<file path="config.mk">
export PLATFORM = asap7
export DESIGN_NAME = clk_health_sel_ctrl
export DESIGN_NICKNAME = d
export VERILOG_FILES = /design/src/rtl/clk_health_sel_ctrl.sv
export SDC_FILE = /design/constraint.sdc
export NUM_CORES = 1
export LEC_CHECK = 0
export CORE_MARGIN = 0.75
export CORE_UTILIZATION = 50
export CORNER = TC
export DETAILED_ROUTE_END_ITERATION = 6
export DONT_BUFFER_PORTS = 1
export PLACE_DENSITY = 0.68
export RECOVER_POWER = 25
export SYNTH_ARGS = -nofsm -noshare
export SYNTH_HDL_FRONTEND = slang
export SYNTH_SLANG_ARGS = --single-unit
</file>
<file path="constraint.sdc">
# times in ps, capacitances in fF
create_clock -name clk -period 960 [get_ports clk]
set_input_delay 192 -clock clk [delete_from_list [all_inputs] [get_ports clk]]
set_output_delay 192 -clock clk [all_outputs]
set_load 1 [all_outputs]
</file>
<file path="src/rtl/clk_health_sel_ctrl.sv">
`default_nettype none
// =============================================================================
// Module   : clk_health_sel_ctrl
// Brief    : Frequency supervisor for CLK_NUM clock sources plus select and
//            automatic fail-over controller for a glitch-free clock switch.
// Revision : 1.0  initial release
// =============================================================================
module clk_health_sel_ctrl #(
    parameter int CLK_NUM  = 4,
    parameter int WIN_CYC  = 256,
    parameter int MIN_CNT  = 200,
    parameter int MAX_CNT  = 312,
    parameter int FAIL_WIN = 2,
    parameter int OK_WIN   = 4,
    parameter int HOLD_CYC = 16,
    parameter int DEF_SEL  = 0
) (
    input  logic                       clk,
    input  logic                       rst,
    input  logic [CLK_NUM-1:0]         clk_tgl,
    input  logic                       auto_en,
    input  logic                       sw_sel_vld,
    input  logic [$clog2(CLK_NUM)-1:0] sw_sel,
    output logic                       sw_rej,
    output logic [CLK_NUM-1:0]         clk_fail,
    output logic [$clog2(CLK_NUM)-1:0] sel,
    output logic                       sel_chg,
    output logic                       all_fail
);

    localparam int SEL_W  = $clog2(CLK_NUM);
    localparam int WIN_W  = $clog2(WIN_CYC);
    localparam int CNT_W  = $clog2(MAX_CNT + 2);
    localparam int BAD_W  = $clog2(FAIL_WIN + 1);
    localparam int GOOD_W = $clog2(OK_WIN + 1);
    localparam int HOLD_W = $clog2(HOLD_CYC + 1);

    typedef enum logic [0:0] {
        ST_IDLE = 1'b0,
        ST_HOLD = 1'b1
    } state_t;

    // Toggle synchronizers; every transition of the synced toggle is one source cycle
    logic [CLK_NUM-1:0] r_sync1;
    logic [CLK_NUM-1:0] r_sync2;
    logic [CLK_NUM-1:0] r_hist;
    logic [CLK_NUM-1:0] w_edge;

    always_ff @(posedge clk or posedge rst) begin
        if (rst) begin
            r_sync1 <= '0;
            r_sync2 <= '0;
            r_hist  <= '0;
        end else begin
            r_sync1 <= clk_tgl;
            r_sync2 <= r_sync1;
            r_hist  <= r_sync2;
        end
    end

    assign w_edge = r_sync2 ^ r_hist;

    logic [WIN_W-1:0] r_win_cnt;
    logic             w_term;

    assign w_term = (r_win_cnt == WIN_W'(WIN_CYC - 1));

    always_ff @(posedge clk or posedge rst) begin
        if (rst) begin
            r_win_cnt <= '0;
        end else begin
            r_win_cnt <= w_term ? '0 : r_win_cnt + 1'b1;
        end
    end

    logic [CLK_NUM-1:0] w_fail_nxt;

    for (genvar gi = 0; gi < CLK_NUM; gi++) begin : g_src
        logic [CNT_W-1:0]  r_cnt;
        logic [CNT_W-1:0]  w_cnt_tot;
        logic [BAD_W-1:0]  r_bad_run;
        logic [BAD_W-1:0]  w_bad_nxt;
        logic [GOOD_W-1:0] r_good_run;
        logic [GOOD_W-1:0] w_good_nxt;
        logic              w_good;
        logic              w_fail;

        // The terminal-cycle edge is folded into the closing window's total
        always_comb begin
            w_cnt_tot = r_cnt;
            if (w_edge[gi] && (r_cnt != '1)) begin
                w_cnt_tot = r_cnt + 1'b1;
            end
            w_good = (w_cnt_tot != '0) &&
                     (w_cnt_tot >= CNT_W'(MIN_CNT)) &&
                     (w_cnt_tot <= CNT_W'(MAX_CNT));
            w_bad_nxt  = r_bad_run;
            w_good_nxt = r_good_run;
            w_fail     = clk_fail[gi];
            if (w_term) begin
                if (w_good) begin
                    w_bad_nxt = '0;
                    if (r_good_run != GOOD_W'(OK_WIN)) begin
                        w_good_nxt = r_good_run + 1'b1;
                    end
                end else begin
                    w_good_nxt = '0;
                    if (r_bad_run != BAD_W'(FAIL_WIN)) begin
                        w_bad_nxt = r_bad_run + 1'b1;
                    end
                end
                if (w_bad_nxt == BAD_W'(FAIL_WIN)) begin
                    w_fail = 1'b1;
                end else if (w_good_nxt == GOOD_W'(OK_WIN)) begin
                    w_fail = 1'b0;
                end
            end
        end

        assign w_fail_nxt[gi] = w_fail;

        always_ff @(posedge clk or posedge rst) begin
            if (rst) begin
                r_cnt      <= '0;
                r_bad_run  <= '0;
                r_good_run <= '0;
            end else begin
                r_cnt      <= w_term ? '0 : w_cnt_tot;
                r_bad_run  <= w_bad_nxt;
                r_good_run <= w_good_nxt;
            end
        end
    end

    always_ff @(posedge clk or posedge rst) begin
        if (rst) begin
            clk_fail <= '0;
        end else begin
            clk_fail <= w_fail_nxt;
        end
    end

    // Downward scan so the lowest healthy non-selected index ends up as target
    logic             w_sel_fail;
    logic             w_sw_ok;
    logic             w_tgt_vld;
    logic [SEL_W-1:0] w_tgt;

    always_comb begin
        w_sel_fail = 1'b0;
        w_sw_ok    = 1'b0;
        w_tgt_vld  = 1'b0;
        w_tgt      = '0;
        for (int i = CLK_NUM - 1; i >= 0; i--) begin
            if (SEL_W'(i) == sel) begin
                w_sel_fail = clk_fail[i];
            end else if (!clk_fail[i]) begin
                w_tgt_vld = 1'b1;
                w_tgt     = SEL_W'(i);
            end
            if (SEL_W'(i) == sw_sel) begin
                w_sw_ok = !clk_fail[i];
            end
        end
    end

    state_t            r_state;
    logic [HOLD_W-1:0] r_hold_cnt;

    always_ff @(posedge clk or posedge rst) begin
        if (rst) begin
            r_state    <= ST_IDLE;
            r_hold_cnt <= '0;
            sel        <= SEL_W'(DEF_SEL);
            sel_chg    <= 1'b0;
            sw_rej     <= 1'b0;
            all_fail   <= 1'b0;
        end else begin
            sel_chg <= 1'b0;
            sw_rej  <= 1'b0;
            // A healthy non-selected source means a fail-over target exists again
            if (w_tgt_vld) begin
                all_fail <= 1'b0;
            end else if (&clk_fail) begin
                all_fail <= 1'b1;
            end
            case (r_state)
                ST_IDLE: begin
                    if (auto_en && w_sel_fail) begin
                        sw_rej <= sw_sel_vld;
                        if (w_tgt_vld) begin
                            sel        <= w_tgt;
                            sel_chg    <= 1'b1;
                            r_hold_cnt <= '0;
                            r_state    <= ST_HOLD;
                        end else begin
                            all_fail <= 1'b1;
                        end
                    end else if (sw_sel_vld) begin
                        if (!w_sw_ok) begin
                            sw_rej <= 1'b1;
                        end else if (sw_sel != sel) begin
                            sel        <= sw_sel;
                            sel_chg    <= 1'b1;
                            r_hold_cnt <= '0;
                            r_state    <= ST_HOLD;
                        end
                    end
                end
                ST_HOLD: begin
                    sw_rej <= sw_sel_vld;
                    if (r_hold_cnt == HOLD_W'(HOLD_CYC - 1)) begin
                        r_state <= ST_IDLE;
                    end else begin
                        r_hold_cnt <= r_hold_cnt + 1'b1;
                    end
                end
                default: begin
                    r_state <= ST_IDLE;
                end
            endcase
        end
    end

endmodule
`default_nettype wire

</file>
[Word level (Yosys, flattened, before mapping)]
Index checks and enable logic that the tools add are counted.
Widths: inputs -> output; s select.
Word-level totals
  bits of input ports: 10
  word-level logic and storage cells: 216
  output and inout port bits: 9
  register bits after elaboration: 91
Cells by class
  bitwise logic cells: 2
  $add $sub $neg: 14
  $lt $le $gt $ge: 8
  reductions and logical operators: 37
  multiplexer cells: 94
  equality and inequality tests: 35
Operator list (number)
  $mux 9: 8
  $mux 2: 25
  $mux 1: 39
  $add 9x1->9 const B: 4
  $ge 9x8->1 const B: 4
  $le 9x9->1 const B: 4
  $mux 3: 12
  $ne 9x9->1 const B: 4
  $reduce_bool 9->1: 4
  $mux 5: 6
  $ne 3x3->1 const B: 8
  $reduce_bool 2->1: 7
  $logic_and 1x1->1: 13
  $add 3x1->3 const B: 4
  $eq 3x3->1 const B: 4
  $ne 2x2->1 const B: 6
  $pmux 5 s2: 1
  $reduce_and 5->1: 2
  $add 2x1->2 const B: 4
  $add 8x1->8 const B: 1
  $eq 2x2->1 const A: 4
  $eq 2x2->1 const B: 4
  $eq 8x8->1 const B: 1
  $mux 8: 1
  11 further kinds: 20

[Longest topological paths before layout]
  depth after elaboration: 12
  mapped depth: 10
  depth with buffers taken out: 7

[Worst setup path after synthesis]
No wires, ideal clock.
  path type: input-to-reg
  from: in sw_sel[0]
  to: reg r_hold_cnt[2]
  stages: 8
  required time: 931.5 ps
  arrival time: 361.7 ps
  path buffers: 2
  library setup time: 28.5 ps
  slack: 569.8 ps
  cell sequence: XNOR2x2 -> OA21x2 -> AND3x1 -> OA21x2 -> BUFx6f -> AO21x1 -> BUFx3 -> OAI21x1
Between the ends
  longest elaborated chain between the ends: 7
  elaborated cells on any way between the ends: 12
  classes of those cells: eq/ne (6); mux (4); reduce/logical (2)
Ends and longest elaborated chain
  from (decl): RTL line 23  | input logic [$clog2(CLK_NUM)-1:0] sw_sel,
  $eq 2x2->1: RTL line 161  | if (SEL_W'(i) == sw_sel) begin
  $mux 1 (4 in series): RTL line 161
  $ne 3x3->1 (no source line)
  $reduce_and 5->1 (no source line) (*)
  to (signal assigned): RTL line 215  | r_hold_cnt <= r_hold_cnt + 1'b1;
  to (decl): RTL line 168  | logic [HOLD_W-1:0] r_hold_cnt;
Every way passes the cells marked *; elsewhere a longest branch is shown, timed or not.
A chain may end at the register's enable or synchronous reset.

[Worst setup path in the final report]
  from: reg r_win_cnt[0]
  to: reg g_src[3].r_good_run[2]
Between the ends
  longest elaborated chain between the ends: 1
Ends and longest elaborated chain
  from (decl): RTL line 63  | logic [WIN_W-1:0] r_win_cnt;
  from (signal assigned): RTL line 72  | r_win_cnt <= w_term ? '0 : r_win_cnt + 1'b1;
  $eq 8x8->1: RTL line 66  | assign w_term = (r_win_cnt == WIN_W'(WIN_CYC - 1));
  to (signal assigned): RTL line 130  | r_good_run <= w_good_nxt;
  to (decl): RTL line 83  | logic [GOOD_W-1:0] r_good_run;
No other way between the ends.

==> results.py <==
metrics = {
    "synth": {
        "yosysWarnings": 1,
        "syn_area_per_cell_um2": 0.150,
        "synth-adder-area-share_pct": 0,
        "netlist_instances": 485,
        "ys_seq_area_share_pct": 47.3,
        "async_flop_share_pct": 100,
        "synth_comb_area_leader": "simple AND/OR/NAND/NOR gates",
        "synth-xor-area-share_pct": 6.81,
        "synth_top_area_share_pct": 47.3,
        "synth_flop_cell": "DFFASRHQNx1",
        "syn_area_um2": 73.0,
        "yosys-top-cells-area": "DFFASRHQNx1, OAI21x1, XNOR2x2, OR3x1, AND3x1",
        "ys_ff_latch": 91,
        "synth_compound_area_share_pct": 16.4,
        "netlist-cell-type-count": 40,
        "synth-simple-area-share_pct": 23.7,
        "synth_top_area_cell": "DFFASRHQNx1",
    },
    "global_routing": {
        "grt_max_degree": 64,
        "grt_overflow": 0,
        "grt_util_all_layers_pct": 7.59,
        "grt_pass1_vias": 4218,
        "grt_pass1_wl_mm": 1.84,
    },
    "clock_network": {
        "cts_tree": "done",
        "cts_resized": 0,
        "clkTransAtPathRegs_ps": 25,
        "cts_sinks": 91,
        "hold_buffers": 0,
        "ctsHtreeMaxLevel": 3,
        "cts_setup_buffers": 0,
        "clk_latency_ps": 64,
        "ctsLongestPathBuffers": 2,
        "root_buffer": "BUFx4",
        "cts_inserted_buffers": 9,
    },
    "placed_design": {
        "dpl_worst_slack_ps": 542,
        "gpl.final_weighted_congestion": 0.557,
        "dp_hpwl_um": 717,
        "portBuffers": 0,
    },
    "power_and_ir_drop": {
        "power_frac_clock_pct": 19.8,
        "comb_power_share_pct": 32.7,
        "seqPwrFrac_pct": 47.5,
        "leakage_nw": 52.4,
        "internal-power_uw": 215,
        "swShare_pct": 36.3,
        "ir_drop_v": 0.000968,
        "pwr_density_cell_nw_per_um2": 4250,
        "p_sw_uw": 123,
    },
    "sta": {
        "timing_hold_violations_final": 0,
        "fmax_ghz": 2.39,
        "rsz0062_at_grt": "false",
        "drv_slew": 0,
        "period_minus_slack_ps": 419,
        "skew_ps": 4.41,
        "postLayoutSetupSlackWorst_ps": 541,
        "setup_viol": 0,
        "worstMarginPinSlew_ps": 246,
        "slew_headroom_pct": 23.0,
        "min_period_over_period_pct": 43.6,
        "fin_tns_setup_ps": 0,
    },
    "critical_path": {
        "end_kind": "flop",
        "startpoint_type": "flop",
        "cp_data_arrival_time_ps": 460,
        "path_class": "reg2reg",
        "required_ps": 1001,
        "cp_max_fo": 55,
    },
    "floorplan": {
        "coreArea_um2": 143,
        "rows": 44,
        "die_w_um": 13.6,
        "die-height_um": 13.6,
        "initial_utilization_pct": 51.0,
        "dieArea_um2": 184,
        "io-pin-count": 19,
    },
    "routing": {
        "drt_first_pass_iters": 4,
        "vias": 4600,
        "ant_nets": 0,
        "wl_per_cell_um": 1.61,
        "postRouteWirelength_mm": 1.06,
        "drcViolationCount": 0,
        "dr.first_iter.drc_count": 126,
        "vias_per_cell": 6.99,
    },
    "final_layout": {
        "drive_gt1_share_pct": 20.0,
        "synthToLayoutAreaGrowth_pct": 8.85,
        "utilization_pct": 55.5,
        "fillers": 741,
        "diodes": 0,
        "nNetsFinal": 577,
        "final_cell_mix": "DFFASRHQNx1, TIEHIx1, INVx1",
    },
    "outcome": {
        "status": "finished, final reports clean",
    },
    "hold_path": {
        "worstHoldPathType": "reg2reg",
    },
    "job": {
        "cap_violations": 0,
    },
}
registers in the layout, summed over array words and instances, names as in the netlist:
signal and flops:
g_src.r_cnt 36, g_src.r_good_run 12, g_src.r_bad_run 8, r_win_cnt 8
r_hold_cnt 5, clk_fail 4, r_hist 4, r_sync1 4
r_sync2 4, sel 2, all_fail 1, r_state 1
sel_chg 1, sw_rej 1
synthesized netlist by cell type (5+ instances only):
| master | count |
|---|---|
| NOR3x1 | 5 |
| OR3x1 | 32 |
| NOR2x1 | 24 |
| OR5x1 | 5 |
| AND3x1 | 29 |
| OR4x1 | 21 |
| DFFASRHQNx1 | 91 |
| AND4x1 | 8 |
| OAI21x1 | 25 |
| XNOR2x2 | 18 |
| AND2x2 | 19 |
| OR2x2 | 6 |
| OA21x2 | 14 |
| AO22x1 | 6 |
| NAND2x1 | 26 |
| OA211x2 | 15 |
| AO21x1 | 27 |
| AOI21x1 | 6 |
| INVx1 | 48 |
| XOR2x2 | 13 |
| BUFx2 | 11 |
kinds of logic after synthesis:
kind of cell    Yosys count
compound gates          107
xor+xnor                 31
other cells               1
buf+inv                  72
simple gates            183
flops                    91
routing by layer:
metal / share of wire (%) / wire, um / global-route usage [%]
M7: 0 / 0 / 0
M6: 0 / 0 / 0
M5: 2.1 / 22 / 2.63
M4: 6.3 / 67 / 1.68
M3: 51 / 541 / 15.1
M2: 41 / 430 / 17.7
cell type report:
cell class | instances | area, um2 | share of cell area (%)
clock buffer | 13 | 1.65 | 2.07
sequential | 91 | 34.5 | 43.4
timing repair buffer | 1 | 0.0875 | 0.110
tie | 91 | 3.98 | 5.01
tap | 88 | 2.57 | 3.23
clock inverter | 1 | 0.0729 | 0.0918
multi-input combinational | 321 | 34.2 | 43.1
inverter | 52 | 2.36 | 2.97
critical path, cell delays in order, from the launching register on:
cell         delay [ps]
DFFASRHQNx1          77
OR3x1                48
OR3x1                42
OR3x1                43
OR2x2                91
OR4x1                54
OA21x2               20
OAI22x1              14
power groups by stage:
stage          sequential, mW  combinational, mW  clock [mW]
2_1_floorplan           0.151              0.117           0
3_3_place_gp            0.162              0.109           0
3_5_place_dp            0.163              0.110           0
4_1_cts                 0.160              0.110      0.0690
5_1_grt                 0.163              0.116      0.0722
6_report                0.160              0.110      0.0668
per-stage QoR:
stage               area (um2)  hold slack, ps  power, mW  cells
global route              79.4            48.0      0.352    658
detailed placement        77.7            47.7      0.273    644
CTS                       79.5            46.8      0.340    658
floorplan                 76.9            46.6      0.268    575
global placement          77.7            47.4      0.271    644
finish                    79.4            46.6      0.337    658
worst paths after layout:
| check | cells past startpoint | from | to | slack (ps) |
|---|---|---|---|---|
| max in group asynchronous | 2 | rst | g_src[3].r_bad_run[1] | 616 |
| hold / removal | 1 | r_sync1[0] | r_sync2[0] | 47 |
| setup / recovery | 7 | r_win_cnt[0] | g_src[3].r_good_run[2] | 541 |
| hold reg to reg | 1 | r_sync1[0] | r_sync2[0] | 47 |
| setup reg to reg | 7 | r_win_cnt[0] | g_src[3].r_good_run[2] | 541 |
| min in group asynchronous | 1 | rst | r_sync1[3] | 166 |
No activity file was read; power rests on OpenSTA's default activity.
